## config.mk

```make
export PLATFORM = ihp-sg13g2
export DESIGN_NAME = block_stats_responder_flat
export DESIGN_NICKNAME = d
export VERILOG_FILES = /design/src/rtl/noise_est_pkg.sv /design/src/rtl/block_stats_responder_if.sv /design/src/rtl/block_stats_responder_sq_diff.sv /design/src/rtl/block_stats_responder.sv /design/src/flat_wrapper.sv
export SDC_FILE = /design/constraint.sdc
export NUM_CORES = 1
export LEC_CHECK = 0
export BUFFER_PORTS_ARGS = -buffer_cell sg13g2_buf_4
export CAP_MARGIN = 40
export CORE_MARGIN = 22
export CORE_UTILIZATION = 25
export DETAILED_ROUTE_END_ITERATION = 8
export PLACE_DENSITY = 0.5
export SLEW_MARGIN = 10
export SYNTH_ARGS = -nofsm -noshare
export SYNTH_HDL_FRONTEND = slang
export SYNTH_SLANG_ARGS = --single-unit
```

## constraint.sdc

```tcl
create_clock -name clk -period 8.05 [get_ports clk]
set_clock_uncertainty 0.2 [all_clocks]
set_input_delay 1.2075 -clock clk [delete_from_list [all_inputs] [get_ports clk]]
set_output_delay 1.2075 -clock clk [all_outputs]
set_load 0.02 [all_outputs]
```

## src/rtl/noise_est_pkg.sv

```systemverilog
// Shared types and width helpers for the noise-estimation datapath.
package noise_est_pkg;

    typedef enum logic [1:0] {
        ST_IDLE,
        ST_MEAN_ACC,
        ST_MEAN_HOLD,
        ST_VAR_ACC
    } stats_state_t;

    function automatic int unsigned sum_w(input int unsigned data_w, input int unsigned log2_n);
        return data_w + log2_n;
    endfunction

    function automatic int unsigned var_acc_w(input int unsigned data_w, input int unsigned log2_n);
        return 2 * data_w + log2_n;
    endfunction

endpackage

```

## src/rtl/block_stats_responder_if.sv

```systemverilog
// Handshake between the block controller (master) and the stats responder (slave).
interface block_stats_responder_if #(
    parameter int unsigned DATA_WIDTH = 8
);
    logic                    frame_restart;
    logic                    data_valid;
    logic [DATA_WIDTH-1:0]   data_in;
    logic                    variance_start_of_data;
    logic [DATA_WIDTH-1:0]   mean_out;
    logic                    mean_ready;
    logic [2*DATA_WIDTH-1:0] variance_out;
    logic                    variance_ready;
    logic                    busy;
    logic                    sample_drop;

    modport master (
        output frame_restart, data_valid, data_in, variance_start_of_data,
        input  mean_out, mean_ready, variance_out, variance_ready, busy, sample_drop
    );

    modport slave (
        input  frame_restart, data_valid, data_in, variance_start_of_data,
        output mean_out, mean_ready, variance_out, variance_ready, busy, sample_drop
    );
endinterface

```

## src/rtl/block_stats_responder_sq_diff.sv

```systemverilog
// Combinational squared difference of two unsigned values.
module sq_diff #(
    parameter int unsigned DATA_WIDTH = 8
) (
    input  logic [DATA_WIDTH-1:0]   a,
    input  logic [DATA_WIDTH-1:0]   b,
    output logic [2*DATA_WIDTH-1:0] sq
);
    logic signed [DATA_WIDTH:0]   diff;
    logic        [DATA_WIDTH:0]   neg;
    logic        [DATA_WIDTH-1:0] mag;
    logic        [2*DATA_WIDTH-1:0] mag_ext;

    // |a-b| always fits DATA_WIDTH bits, so square the magnitude unsigned
    always_comb begin
        diff    = $signed({1'b0, a}) - $signed({1'b0, b});
        neg     = -diff;
        mag     = diff[DATA_WIDTH] ? neg[DATA_WIDTH-1:0] : diff[DATA_WIDTH-1:0];
        mag_ext = {{DATA_WIDTH{1'b0}}, mag};
        sq      = mag_ext * mag_ext;
    end
endmodule

```

## src/rtl/block_stats_responder.sv

```systemverilog
// Two-pass block statistics: mean on the first pass, population variance on the second.
module block_stats_responder
    import noise_est_pkg::*;
#(
    parameter int unsigned DATA_WIDTH    = 8,
    parameter int unsigned TOTAL_SAMPLES = 64
) (
    input  logic                  clk,
    input  logic                  rst,
    block_stats_responder_if.slave bus
);
    localparam int unsigned LOG2_SAMPLES = $clog2(TOTAL_SAMPLES);
    localparam int unsigned SUM_W        = sum_w(DATA_WIDTH, LOG2_SAMPLES);
    localparam int unsigned VAR_W        = var_acc_w(DATA_WIDTH, LOG2_SAMPLES);
    localparam int unsigned CNT_W        = LOG2_SAMPLES + 1;
    localparam logic [CNT_W-1:0] CNT_LAST = CNT_W'(TOTAL_SAMPLES);

    generate
        if ((1 << LOG2_SAMPLES) != TOTAL_SAMPLES) begin : g_bad_samples
            $error("TOTAL_SAMPLES must be a power of 2");
        end
    endgenerate

    stats_state_t            state_q, state_d;
    logic [SUM_W-1:0]        sum_q, sum_d, sum_base;
    logic [VAR_W-1:0]        var_acc_q, var_acc_d, var_base;
    logic [CNT_W-1:0]        count_q, count_d, cnt_inc;
    logic [DATA_WIDTH-1:0]   mean_out_q, mean_out_d;
    logic [2*DATA_WIDTH-1:0] variance_out_q, variance_out_d;
    logic                    mean_ready_q, mean_ready_d;
    logic                    variance_ready_q, variance_ready_d;
    logic                    sample_drop_q, sample_drop_d;
    logic [2*DATA_WIDTH-1:0] sq;
    logic                    last, var_accept;

    sq_diff #(.DATA_WIDTH(DATA_WIDTH)) u_sq_diff (
        .a  (bus.data_in),
        .b  (mean_out_q),
        .sq (sq)
    );

    always_comb begin
        state_d          = state_q;
        sum_d            = sum_q;
        var_acc_d        = var_acc_q;
        count_d          = count_q;
        mean_out_d       = mean_out_q;
        variance_out_d   = variance_out_q;
        variance_ready_d = 1'b0;
        sample_drop_d    = 1'b0;
        cnt_inc          = count_q + CNT_W'(1);
        last             = (cnt_inc == CNT_LAST);
        sum_base         = (state_q == ST_MEAN_ACC) ? sum_q : '0;
        var_base         = (state_q == ST_VAR_ACC) ? var_acc_q : '0;
        var_accept       = bus.data_valid &&
                           ((state_q == ST_VAR_ACC) ||
                            (state_q == ST_MEAN_HOLD && bus.variance_start_of_data));

        // count is zero on entry to every pass, so IDLE and MEAN_HOLD share the accumulate paths
        case (state_q)
            ST_IDLE, ST_MEAN_ACC: begin
                if (bus.data_valid) begin
                    sum_d   = sum_base + SUM_W'(bus.data_in);
                    count_d = cnt_inc;
                    state_d = ST_MEAN_ACC;
                    if (last) begin
                        mean_out_d = sum_d[LOG2_SAMPLES +: DATA_WIDTH];
                        count_d    = '0;
                        state_d    = ST_MEAN_HOLD;
                    end
                end
            end
            ST_MEAN_HOLD: begin
                if (bus.variance_start_of_data) begin
                    var_acc_d = '0;
                    count_d   = '0;
                    state_d   = ST_VAR_ACC;
                end else if (bus.data_valid) begin
                    sample_drop_d = 1'b1;
                end
            end
            ST_VAR_ACC: ;
            default: state_d = ST_IDLE;
        endcase

        if (var_accept) begin
            var_acc_d = var_base + VAR_W'(sq);
            count_d   = cnt_inc;
            if (last) begin
                variance_out_d   = var_acc_d[LOG2_SAMPLES +: 2*DATA_WIDTH];
                variance_ready_d = 1'b1;
                count_d          = '0;
                state_d          = ST_IDLE;
            end
        end

        if (bus.frame_restart) begin
            state_d          = ST_IDLE;
            sum_d            = '0;
            var_acc_d        = '0;
            count_d          = '0;
            mean_out_d       = mean_out_q;
            variance_out_d   = variance_out_q;
            variance_ready_d = 1'b0;
            sample_drop_d    = 1'b0;
        end

        mean_ready_d = (state_d == ST_MEAN_HOLD);
    end

    always_ff @(posedge clk or posedge rst) begin
        if (rst) begin
            state_q          <= ST_IDLE;
            sum_q            <= '0;
            var_acc_q        <= '0;
            count_q          <= '0;
            mean_out_q       <= '0;
            variance_out_q   <= '0;
            mean_ready_q     <= 1'b0;
            variance_ready_q <= 1'b0;
            sample_drop_q    <= 1'b0;
        end else begin
            state_q          <= state_d;
            sum_q            <= sum_d;
            var_acc_q        <= var_acc_d;
            count_q          <= count_d;
            mean_out_q       <= mean_out_d;
            variance_out_q   <= variance_out_d;
            mean_ready_q     <= mean_ready_d;
            variance_ready_q <= variance_ready_d;
            sample_drop_q    <= sample_drop_d;
        end
    end

    assign bus.mean_out       = mean_out_q;
    assign bus.mean_ready     = mean_ready_q;
    assign bus.variance_out   = variance_out_q;
    assign bus.variance_ready = variance_ready_q;
    assign bus.sample_drop    = sample_drop_q;
    assign bus.busy           = (state_q != ST_IDLE);
endmodule

```

## src/flat_wrapper.sv

```systemverilog
// flat-port wrapper written by rule: the top's interface ports become plain ports
module block_stats_responder_flat import noise_est_pkg::*;
#(
    parameter int unsigned DATA_WIDTH    = 8,
    parameter int unsigned TOTAL_SAMPLES = 64
)
  (clk, rst, bus_frame_restart, bus_data_valid, bus_data_in, bus_variance_start_of_data, bus_mean_out, bus_mean_ready, bus_variance_out, bus_variance_ready, bus_busy, bus_sample_drop);
  block_stats_responder_if #(.DATA_WIDTH(DATA_WIDTH)) bus_i ();
  input  logic clk;
  input  logic rst;
  input wire logic [$bits(bus_i.frame_restart)-1:0] bus_frame_restart;
  input wire logic [$bits(bus_i.data_valid)-1:0] bus_data_valid;
  input wire logic [$bits(bus_i.data_in)-1:0] bus_data_in;
  input wire logic [$bits(bus_i.variance_start_of_data)-1:0] bus_variance_start_of_data;
  output wire logic [$bits(bus_i.mean_out)-1:0] bus_mean_out;
  output wire logic [$bits(bus_i.mean_ready)-1:0] bus_mean_ready;
  output wire logic [$bits(bus_i.variance_out)-1:0] bus_variance_out;
  output wire logic [$bits(bus_i.variance_ready)-1:0] bus_variance_ready;
  output wire logic [$bits(bus_i.busy)-1:0] bus_busy;
  output wire logic [$bits(bus_i.sample_drop)-1:0] bus_sample_drop;
  assign bus_i.frame_restart = bus_frame_restart;
  assign bus_i.data_valid = bus_data_valid;
  assign bus_i.data_in = bus_data_in;
  assign bus_i.variance_start_of_data = bus_variance_start_of_data;
  assign bus_mean_out = bus_i.mean_out;
  assign bus_mean_ready = bus_i.mean_ready;
  assign bus_variance_out = bus_i.variance_out;
  assign bus_variance_ready = bus_i.variance_ready;
  assign bus_busy = bus_i.busy;
  assign bus_sample_drop = bus_i.sample_drop;
  block_stats_responder #(.DATA_WIDTH(DATA_WIDTH), .TOTAL_SAMPLES(TOTAL_SAMPLES)) u_core (.clk(clk), .rst(rst), .bus(bus_i));
endmodule
```

After elaboration in Yosys (flattened, before gate mapping). Cells that the tools add are included.

Register bits: 72. Latch bits: 0. Memory bits (writable): 0. Memory bits (read-only): 0. Bits of input ports: 13. Output and inout port bits: 28. Logic and storage cells: 69. Memories kept: 0.

$add $sub $neg: 5. Multipliers: 1. Div/mod/pow operators: 0. Magnitude comparators: 0. Equal/unequal tests: 7. Shift-type cells: 0. Muxes and demuxes: 30. Bitwise logic cells: 1. Reductions and logical operators: 16.

Operator list (number): $mux W22 (5); $mux W14 (4); $mux W7 (5); $add A22 B16 Y22 (1); $mul A8 B8 Y16 (1); $add A14 B8 Y14 (1); $pmux W7 S2 (1); $mux W2 (6); $sub A8 B8 Y9 (1); $mux W8 (1); $ne A4 B3 Y1 const B (2); $neg A8 Y8 (1); $add A7 B1 Y7 const B (1); $eq A7 B7 Y1 const B (1); $mux W1 (7); $eq A2 B2 Y1 const B (3); $reduce_and A3 Y1 (2); $reduce_bool A2 Y1 (3); $reduce_bool A3 Y1 (2); $pmux W2 S2 (1); $reduce_and A2 Y1 (2); $reduce_and A4 Y1 (1); $reduce_bool A4 Y1 (1); $eq A2 B1 Y1 const B (1); other kinds (5) (6).

Longest topological paths before layout. Gate-level depths: netlist of the first run.

Depth in word-level cells: 9. Depth in mapped cells: 30. Mapped depth without buffers: 22.

Cells and area by module. A second synthesis of the first run with hierarchy kept.

Cells, all modules: 1179. Area total of the unflattened synthesis: 14254.5 um2.

By module, submodules not included: block_stats_responder (times used 1, cells each 689, area an instance 9359.8 um2, sequential area each 3527.2 um2); sq_diff (times used 1, cells each 490, area an instance 4894.6 um2, sequential area each 0.0 um2).

Least setup slack after synthesis of the first run. OpenSTA, ideal clock, no wires.

Path type: input-to-reg. Start: in bus_data_in[0]. End: reg u_core.variance_out_q[14], in the netlist u_core.bus.variance_out[14]. Library setup time: 0.119 ns. Arrival: 4.919 ns. Data required time: 7.731 ns. Slack: 2.812 ns. Cell stages on the path: 29. Buffers on the path: 7. Path through: buf_4 nand2b_1 buf_4 a221oi_1 nand4_1 buf_1 and4_1 a21o_1 buf_1 mux2_1 nand3_1 buf_1 nand2_1 buf_1 mux2_1 xnor2_1 o21ai_1 xnor2_1 mux2_1 a21o_1 a221oi_1 a21oi_2 nor4_1 nor4_2 o21ai_1 o21ai_1 buf_2 mux2_1 a21o_1.

Word-level cells in the longest chain between the ends: 5.

RTL lines: start, declared (line flat_wrapper.sv:13) `input wire logic [$bits(bus_i.data_in)-1:0] bus_data_in;`; $sub A8 B8 Y9 * (line block_stats_responder_sq_diff.sv:16) `diff = $signed({1'b0, a}) - $signed({1'b0, b});`; $neg A8 Y8 (line block_stats_responder_sq_diff.sv:17) `neg = -diff;`; $mux W8 * (line block_stats_responder_sq_diff.sv:18) `mag = diff[DATA_WIDTH] ? neg[DATA_WIDTH-1:0] : diff[DATA_WIDTH-1:0];`; $mul A8 B8 Y16 * (line block_stats_responder_sq_diff.sv:20) `sq = mag_ext * mag_ext;`; $add A22 B16 Y22 * (line block_stats_responder.sv:87) `var_acc_d = var_base + VAR_W'(sq);`; end signal, assigned (line block_stats_responder.sv:128) `variance_out_q <= variance_out_d;`; end, declared (line block_stats_responder.sv:29) `logic [2*DATA_WIDTH-1:0] variance_out_q, variance_out_d;`.

Mark *: on every way between the ends. The rest lies on a longest branch, timed or not. A chain may end at the register's enable or synchronous reset.

Worst setup path in the final report of the first run. Same ends and word-level chain as after synthesis.

==> results.txt, run 1 <==
Hold Path Depth: 2
Top sig layer: Metal4
Yosys top cell area share: 26.4%
Initial Utilization: 25.5%
Mapped Avg Cell Area: 12.2 um^2
Antenna violations before repair: 0
CTS tree: built
Post-layout minimum cycle time: 5940 ps
Simple-gate share of the synthesized area: 31.0%
Post-DRT Antenna Nets: 0
Setup bufs post-CTS: 0
DIE AREA: 75700 um^2
Worst reg2reg path depth: 23
Synth area leaders: dfrbpq_1, o21ai_1, xnor2_1
Min-delay worst type: reg2reg
Vias in the first global route: 7322
Synthesized instance count: 1095
Metal2 WL: 14100 um
Mapped cell area: 13400 um^2
Initial drt markers: 387
Slew HR: 80.7%
DRC viols: 0
Placer congestion estimate: 0.497
CP required: 8040 ps
Outcome: finished, violations left
Max-fanout violation count: 1
# Taps: 0
Max-Cap Viols: 0
Most common cell in the netlist: nand2_1
WS Path Type: in2reg
WL/cell: 25.1 um
Core Rows: 60
HPWL after detailed placement: 22500 um
CP max stage delay: 390 ps
Die Y: 275 um
Post-layout util: 27.6%
Slew Viols, Final: 0
Clock Sinks: 72
Placed insts: 1101
Final Setup Violations: 0
Largest net degree at the start of global routing: 17
Post-CTS Hold Buffers: 0
Synth-to-Final Area Change: 8.14%
Syn nets: 1108
Nets: 1133
Unique masters post-synth: 33
Overall Global Routing Usage: 4.95%
Fmax: 168 MHz
Mux cell area share after synthesis: 2.99%
Clock Pin Slew Worst Setup and Hold Paths: 30 ps
Ports: 41
Pwr/cell area: 93.7 nW/um^2
Synthesis Warnings: 1
XOR/XNOR Fraction of Synth Area: 11.3%
Area leader, netlist: dfrbpq_1
Antenna diode count: 0
Final Hold Fails: 0
Via count: 7264
Placed Area: 13600 um^2
DR WL Metal4: 448 um
Worst-Skew Late Latency: 300 ps
Worst Slack Setup Final: 2110 ps
Most frequent cells after synthesis: nand2_1, o21ai_1, nor2_1, a21oi_1, buf_1
Post-Route Setup TNS: 0 ps
Crit path DAT: 5930 ps
Metal3 WL: 13700 um
First-pass GRT wire length: 45400 um
Die width: 275 um
Pre-antenna DRT Iters: 4
Post-CTS Resized: 0
Leak: 2420 nW
RSZ-0062 raised after global routing: false
Slowest-stage cell, CP: xor2_1
CP max FO: 8
Worst setup EP type: flip-flop
GRT Residual Overflow: 0
Post-synthesis compound-gate area fraction: 21.4%
Sequential area share after synthesis: 26.4%
Measured slew at the worst slew-check pin: 484 ps
Port Buffer Count: 40
Failing checks: fanout limit
Final Non-Filler Cells: 1126
Clock tree root buffer cell: buf_8
Post-synthesis register bit count: 72
Largest family of logic cells by synthesized area: simple AND/OR/NAND/NOR gates
Design area: 14400 um^2
Crit-path cells: buf_4 -> nand2b_1 -> a21oi_1 -> a21o_1 -> a221oi_1 -> a221oi_1 -> o21ai_1 -> xor2_1 -> buf_1 -> xnor2_1 -> a21oi_1 -> o21ai_1 -> a221oi_1 -> mux2_1 -> a21o_1 -> a221oi_1 -> a21oi_2 -> nor4_1 -> nor4_2 -> o21ai_1 -> o21ai_1 -> mux2_1 -> a21o_1
Htree depth: 4
Worst VDD drop: 1.51 mV
Layout cell share with drive strength beyond 1: 5.77%
Final period util: 73.8%
Critical Path Source Type: primary input
Vias/cell: 6.45
Clock buffer depth: 2
Setup WS pre-CTS: 1790 ps
Dominant register cell in the synthesized netlist: dfrbpq_1
Routed WL: 28300 um
Core area: 52400 um^2
CTS buffer count: 17
==> power by group <==
group	switching (W)	internal, W
Sequential	0.00000465	0.000492
Combinational	0.000258	0.000162
Clock	0.000134	0.000300
==> worst paths after layout <==
check / from / endpoint / slack (ps)
max: bus_data_in[0] / u_core.bus.variance_out[14] / 2110
min in group asynchronous: rst / u_core.bus.variance_ready / 980
max reg2reg: u_core.bus.mean_out[4] / u_core.bus.variance_out[14] / 2870
min reg2reg: u_core.var_acc_q[5] / u_core.var_acc_q[5] / 80
min: u_core.var_acc_q[5] / u_core.var_acc_q[5] / 80
max in group asynchronous: rst / u_core.bus.mean_out[0] / 5630
==> state kept, by name, indices dropped and copies added, names as in the netlist <==
| signal | count |
|---|---|
| u_core.var_acc_q | 22 |
| u_core.bus.variance_out | 16 |
| u_core.sum_q | 14 |
| u_core.bus.mean_out | 8 |
| u_core.count_q | 7 |
| u_core.state_q | 2 |
| u_core.bus.mean_ready | 1 |
| u_core.bus.sample_drop | 1 |
| u_core.bus.variance_ready | 1 |
==> cell type report <==
cell class                      count  area, um^2
Fill cell                        3654       37900
Multi-Input combinational cell    893        8910
Sequential cell                    72        3530
Timing Repair Buffer               99        1010
Clock buffer                       17         749
Inverter                           37         201
Clock inverter                      8        43.5
==> routing by layer <==
layer,GRT usage (%),vias to the layer above
Metal1,-,3834
Metal2,11.5,3330
Metal3,8.59,100
Metal4,0,0
Metal5,0,-
==> cells by family after synthesis <==
kind of cell,after synthesis
xor+xnor,104
buf+inv,130
mux,22
simple gates,480
flops,72
compound gates,287
==> worst max-delay path, delay by kind of cell <==
kind | cells | cell delay (ps)
buffers and inverters | 2 | 350
AO/OA/AOI/OAI | 14 | 2920
multiplexers | 2 | 340
XOR/XNOR | 2 | 530
AND/OR/NAND/NOR | 3 | 560
==> cells in the final DEF (no fill, tap or decap), types with 11 or more instances in the layout <==
cell	synthesis	routed
mux2_1	22	22
xor2_1	30	30
a21o_1	21	21
nand4_1	15	15
nor2_1	93	93
nor4_1	11	11
buf_4	2	40
nand3_1	33	33
a221oi_1	18	18
o21ai_1	129	129
nor3_1	29	29
or2_1	22	22
a22oi_1	33	33
nand2_1	143	143
buf_16	0	16
dfrbpq_1	72	72
inv_1	37	45
xnor2_1	74	74
nand2b_1	36	36
and2_1	37	37
a21oi_1	82	82
buf_1	77	59
and4_1	11	11
nor2b_1	23	23
==> metrics by stage <==
step	hold WS, ps	power (W)
floorplan	60.6	0.000840
global placement	70.1	0.000919
detailed placement	76.1	0.000922
CTS	84.7	0.00136
global route	91.9	0.00143
finish	80.0	0.00135
(Power assumes the default switching activity.)
==> run 2: changes to the inputs <==
--- a/config.mk
+++ b/config.mk
@@ -10,7 +10,7 @@
 export CORE_MARGIN = 22
 export CORE_UTILIZATION = 25
 export DETAILED_ROUTE_END_ITERATION = 8
-export PLACE_DENSITY = 0.5
+export PLACE_DENSITY = 0.51
 export SLEW_MARGIN = 10
 export SYNTH_ARGS = -nofsm -noshare
 export SYNTH_HDL_FRONTEND = slang
==> constraint.sdc (replaced) <==
create_clock -name clk -period 5.3 [get_ports clk]
set_clock_uncertainty 0.2 [all_clocks]
set_input_delay 0.795 -clock clk [delete_from_list [all_inputs] [get_ports clk]]
set_output_delay 0.795 -clock clk [all_outputs]
set_load 0.02 [all_outputs]
==> run 2 against run 1 <==
  * The flow still finishes with violations (fanout limit)
  * Sequential power up 52%
  * Utilization up 0.76 points
  * Via count up 2.0%
  * Critical path depth up 3
  * Non-clock buffer count up 50
  * Register-to-register slack worse by 2200 ps
  * Global-route usage about the same
  * Hold slack better by 0.78 ps
  * Total power up 54%
  * First-iteration DRC count down 16%
  * Die area unchanged
  * Critical path type unchanged
  * Largest power group unchanged
==> results.txt, run 2 (synthesis gave the netlist of run 1 again) <==
Outcome: finished, violations left
Failing checks: fanout limit
Fill count: 3649
Busiest layer in global routing: Metal2
# Taps: 0
Post-DRT Antenna Nets: 0
Clock buffer depth: 2
Largest net degree at the start of global routing: 17
Worst Slack Setup Final: 395 ps
Post-CTS Hold Buffers: 0
Reg2Reg Capture Point: u_core.var_acc_q[20]
Final hold slack: 80.8 ps
Max-fanout violation count: 1
Die Y: 275 um
Initial drt markers: 327
Worst Setup EP: u_core.var_acc_q[20]
Sequential share of power: 36.2%
WL/cell: 24.4 um
Placed insts: 1137
Nets: 1183
Core area: 52400 um^2
Grt Metal3 use: 8.42%
Overall Global Routing Usage: 4.96%
Initial Utilization: 25.5%
Int Pwr: 0.00148 W
Worst VDD drop: 4.34 mV
Antenna diode count: 0
CP max FO: 7
Post-layout minimum cycle time: 4910 ps
Layout cell share with drive strength beyond 1: 6.29%
Worst reg2reg path depth: 25
Htree depth: 4
Metal2 usage: 11.8%
DIE AREA: 75700 um^2
RSZ-0062 raised after global routing: false
CP required: 5270 ps
Leak: 2400 nW
Post-Route Setup TNS: 0 ps
Clock Sinks: 72
Cell mode on critical path: o21ai_1
Setup WS pre-CTS: 44.7 ps
DRC viols: 0
Final Hold Fails: 0
CTS buffer count: 17
First-pass GRT wire length: 45700 um
Antenna violations before repair: 0
Ports: 41
Crit path DAT: 4870 ps
Port Buffer Count: 40
Final Non-Filler Cells: 1176
Final Setup Violations: 0
Clock tree root buffer cell: buf_8
Metal4 GRT Util: 0%
CTS tree: built
Final period util: 92.5%
Synth-to-Final Area Change: 11.1%
CP Depth: 26
Worst-Skew Late Latency: 300 ps
Core Rows: 60
Vias in the first global route: 7368
Routed WL: 28600 um
Via count: 7406
HPWL after detailed placement: 23200 um
Worst setup EP type: flip-flop
Most frequent cells in the layout: nand2_1, o21ai_1, buf_1
Measured slew at the worst slew-check pin: 479 ps
Pre-antenna DRT Iters: 4
CP max stage delay: 280 ps
Worst path buffer plus inverter count: 4
Max-Cap Viols: 0
Placer congestion estimate: 0.497
Fmax: 204 MHz
Critical Path Start: bus_data_in[0]
Commonest non-fill, non-tap cell in the layout: nand2_1
WS Path Type: in2reg
Min-delay worst type: reg2reg
Top reg by flops: u_core.var_acc_q
Die width: 275 um
Slew HR: 80.9%
Clock Power Share: 31.3%
Delay-heaviest family, CP: compound AO/OA/AOI/OAI gates
Reg2Reg Launch Point: u_core.bus.mean_out[0]
Combinational power share: 32.4%
Slowest-stage cell, CP: and4_1
Critical Path Source Type: primary input
R2r setup slk: 700 ps
Sw power: 0.000608 W
Slew Viols, Final: 0
Sw frac: 29.1%
GRT Residual Overflow: 0
Clock Pin Slew Worst Setup and Hold Paths: 30 ps
Vias/cell: 6.30
Pwr/cell area: 141 nW/um^2
Max FFs per register: 22
## run 2: cell types whose count changed in the layout (fill, tap and decap cells not counted)
cell     delta
buf_1      +45
buf_2       +4
a21o_1      -1
nand2_1     -2
nor4_1      -1
nor4_2      +1
nand2_2     +2
buf_4       +1
a21o_2      +1
## run 2: how the worst min path moves through the flow
stage	depth (start not counted)	startpoint	end	slack, ps
floorplan	2	u_core.sum_q[7]	u_core.sum_q[7]	60
global placement	2	u_core.var_acc_q[13]	u_core.var_acc_q[13]	70
detailed placement	2	u_core.sum_q[7]	u_core.sum_q[7]	70
CTS	2	u_core.sum_q[7]	u_core.sum_q[7]	80
global route	2	u_core.bus.variance_out[4]	u_core.bus.variance_out[4]	100
finish	2	u_core.bus.variance_out[8]	u_core.bus.variance_out[8]	80
## run 2: per-stage QoR
step                      power, W  cell area, um^2  utilization [%]
after floorplan            0.00128            13400                -
after global placement     0.00142            13900             26.6
after detailed placement   0.00143            13900             26.6
after CTS                  0.00209            14700             28.1
after global routing       0.00220            14800             28.3
final                      0.00209            14800             28.3
## run 2: worst reg2reg max path, stage delays in order (launching register included)
cell	delay, ps
dfrbpq_1	260
nand2b_1	170
a221oi_1	240
and4_1	280
nor2_2	90
a221oi_1	250
buf_1	180
o21ai_1	140
xor2_1	130
o21ai_1	140
xnor2_1	180
nand2_1	80
o21ai_1	160
xnor2_1	180
mux2_1	220
a21o_1	130
a221oi_1	180
buf_1	150
a21oi_2	100
nor4_1	230
nor4_2	120
o21ai_1	180
o21ai_1	140
buf_1	140
or2_1	120
a22oi_1	60
## run 2: power groups by stage
| stage | Clock [W] | Sequential (W) | Combinational [W] |
|---|---|---|---|
| 2_1_floorplan | 0 | 0.000761 | 0.000514 |
| 3_3_place_gp | 0 | 0.000762 | 0.000660 |
| 3_5_place_dp | 0 | 0.000762 | 0.000665 |
| 4_1_cts | 0.000664 | 0.000755 | 0.000668 |
| 5_1_grt | 0.000687 | 0.000756 | 0.000760 |
| 6_report | 0.000654 | 0.000756 | 0.000677 |
## run 2: metal layers
metal,vias to the layer above,wire [um]
Metal5,-,5
Metal4,2,373
Metal3,99,13300
Metal2,3351,15000
Metal1,3954,-
## run 2: cell type report
type	count	area (um^2)	share of cell area (%)
multi-input combinational	893	8930	60.2
sequential	72	3530	23.8
timing repair buffer	149	1390	9.34
clock buffer	17	749	5.05
inverter	37	201	1.36
clock inverter	8	43.5	0.293
## run 2: repair_timing
item	CTS	global route
resized for setup	0	4
setup endpoints to repair	0	16
setup buffers	0	14
==> run 3: changes to the inputs <==
--- a/config.mk
+++ b/config.mk
@@ -10,7 +10,7 @@
 export CORE_MARGIN = 22
 export CORE_UTILIZATION = 25
 export DETAILED_ROUTE_END_ITERATION = 8
-export PLACE_DENSITY = 0.51
+export PLACE_DENSITY = 0.36
 export SLEW_MARGIN = 10
 export SYNTH_ARGS = -nofsm -noshare
 export SYNTH_HDL_FRONTEND = slang
==> constraint.sdc (replaced) <==
create_clock -name clk -period 5.31 [get_ports clk]
set_clock_uncertainty 0.2 [all_clocks]
set_input_delay 0.7965 -clock clk [delete_from_list [all_inputs] [get_ports clk]]
set_output_delay 0.7965 -clock clk [all_outputs]
set_load 0.02 [all_outputs]
==> run 3 against run 2 <==
  * The flow still finishes with violations (fanout limit)
  * Flip-flop and latch count did not move
  * Cell count grew 0.94%
  * Via count increased by 0.88%
  * Clock-buffer cell count is the same
  * Non-clock buffer count is 11 higher
  * Sequential share of layout area down 0.12 points
  * Sequential power is essentially flat
  * Combinational power grew 3.4%
  * First-iteration DRC count is 15% lower
  * Total power is 1.7% higher
  * Register-to-register slack about the same
  * Critical path type unchanged
  * Largest power group unchanged
  * Highest routed layer is now Metal4
==> results.txt, run 3 (synthesis gave the netlist of run 1 again) <==
Nets: 1194
CP max FO: 7
Final Setup Violations: 0
Die width: 275 um
DIE AREA: 75700 um^2
# Taps: 0
Worst VDD drop: 3.73 mV
Failing checks: fanout limit
Clock Pin Slew Worst Setup and Hold Paths: 30 ps
CP max stage delay: 270 ps
Clock tree root buffer cell: buf_8
Final Hold Fails: 0
Critical Path Source Type: primary input
Delay-heaviest family, CP: compound AO/OA/AOI/OAI gates
Vias in the first global route: 7669
R2r setup slk: 700 ps
Worst reg2reg path depth: 29
CP required: 5290 ps
Reg2Reg Launch Point: u_core.bus.mean_out[4]
Min-delay worst type: reg2reg
Slew Viols, Final: 0
Worst Setup EP: u_core.bus.variance_out[14]
Antenna violations before repair: 0
Reg2Reg Capture Point: u_core.bus.variance_out[14]
Post-DRT Antenna Nets: 0
Routed WL: 32400 um
Die Y: 275 um
Post-layout minimum cycle time: 4880 ps
WS Path Type: in2reg
Metal3 WL: 14700 um
DRC viols: 0
Crit path DAT: 4860 ps
Cell mode on critical path: buf_1
Most frequent cells in the layout: nand2_1, o21ai_1, buf_1
Pwr/cell area: 142 nW/um^2
Fmax: 205 MHz
Leak: 2380 nW
Max FFs per register: 22
CTS buffer count: 17
Core area: 52400 um^2
Final period util: 91.9%
Core Rows: 60
Layout cell share with drive strength beyond 1: 6.40%
Worst setup EP type: flip-flop
Commonest non-fill, non-tap cell in the layout: nand2_1
Metal2 WL: 17500 um
Max-fanout violation count: 1
Slowest-stage cell, CP: o21ai_1
DR WL Metal4: 253 um
Final Non-Filler Cells: 1187
First-pass GRT wire length: 51000 um
Post-CTS Hold Buffers: 0
Initial drt markers: 279
Critical Path Start: bus_data_in[0]
Top reg by flops: u_core.var_acc_q
CTS tree: built
Placer congestion estimate: 0.487
Worst-Skew Late Latency: 310 ps
HPWL after detailed placement: 26300 um
Max-Cap Viols: 0
Antenna diode count: 0
Clock buffer depth: 2
Post-Route Setup TNS: 0 ps
Final Total Pwr: 0.00212 W
Htree depth: 4
Design area: 14900 um^2
Worst path buffer plus inverter count: 8
Clock Sinks: 72
GRT Residual Overflow: 0
Vias/cell: 6.29
Slew HR: 78.8%
Placed Area: 14100 um^2
Ports: 41
WL/cell: 27.3 um
Synth-to-Final Area Change: 11.7%
Measured slew at the worst slew-check pin: 532 ps
RSZ-0062 raised after global routing: false
Overall Global Routing Usage: 5.66%
Outcome: finished, violations left
Final hold slack: 81.2 ps
Largest net degree at the start of global routing: 17
Initial Utilization: 25.5%
Port Buffer Count: 40
Pre-antenna DRT Iters: 4
Via count: 7471
CP Depth: 30
Placed insts: 1160
-- run 3: changes by cell type in the layout (fill, tap and decap cells not counted), sizes merged --
cell	previous run	this run
buf	166	177
-- run 3: cell type report --
class / instances / area (um^2)
inverters: 37 / 201
repair buffers: 160 / 1470
clock buffers: 17 / 749
multi-input cells: 893 / 8930
clock inverters: 8 / 43.5
fillers: 3712 / 37400
flip-flops and latches: 72 / 3530
-- run 3: power breakdown --
group | total [W] | internal (W) | switching, W
sequential | 0.000754 | 0.000746 | 0.00000720
combinational | 0.000700 | 0.000275 | 0.000424
clock | 0.000667 | 0.000455 | 0.000210
total | 0.00212 | 0.00148 | 0.000641
-- run 3: layer usage --
| layer | track usage [%] | part of all wire (%) |
|---|---|---|
| Metal2 | 13.8 | 54 |
| Metal3 | 9.33 | 45 |
| Metal4 | 0 | 0.78 |
| Metal5 | 0 | 0 |
-- run 3: worst reg2reg max path, delay by kind of cell (launching register included) --
family	cells	stage delay, ps
AO/OA/AOI/OAI	9	1360
XOR/XNOR	3	520
buffers and inverters	8	1010
flip-flops	1	200
multiplexers	1	150
AND/OR/NAND/NOR	8	1030
-- run 3: what timing repair did --
item | in CTS | in global routing
setup buffers | 0 | 2
endpoints found under the hold margin | 0 | 0
endpoints found under the setup margin | 0 | 14
gates resized for setup | 0 | 3
-- run 3: worst min-delay path by stage --
stage                             start                  end  cells past startpoint
detailed placement     u_core.sum_q[13]     u_core.sum_q[13]                      2
CTS                    u_core.sum_q[13]     u_core.sum_q[13]                      2
global route            u_core.sum_q[7]      u_core.sum_q[7]                      2
finish                  u_core.sum_q[7]      u_core.sum_q[7]                      2
floorplan               u_core.sum_q[7]      u_core.sum_q[7]                      2
global placement    u_core.var_acc_q[4]  u_core.var_acc_q[4]                      2
-- run 3: stage by stage --
step                      utilization [%]  setup WS (ps)
after floorplan                         -            483
after global placement               26.9          -95.4
after detailed placement             26.9          -73.5
after CTS                            28.4            246
after global routing                 28.5           13.4
final                                28.5            433
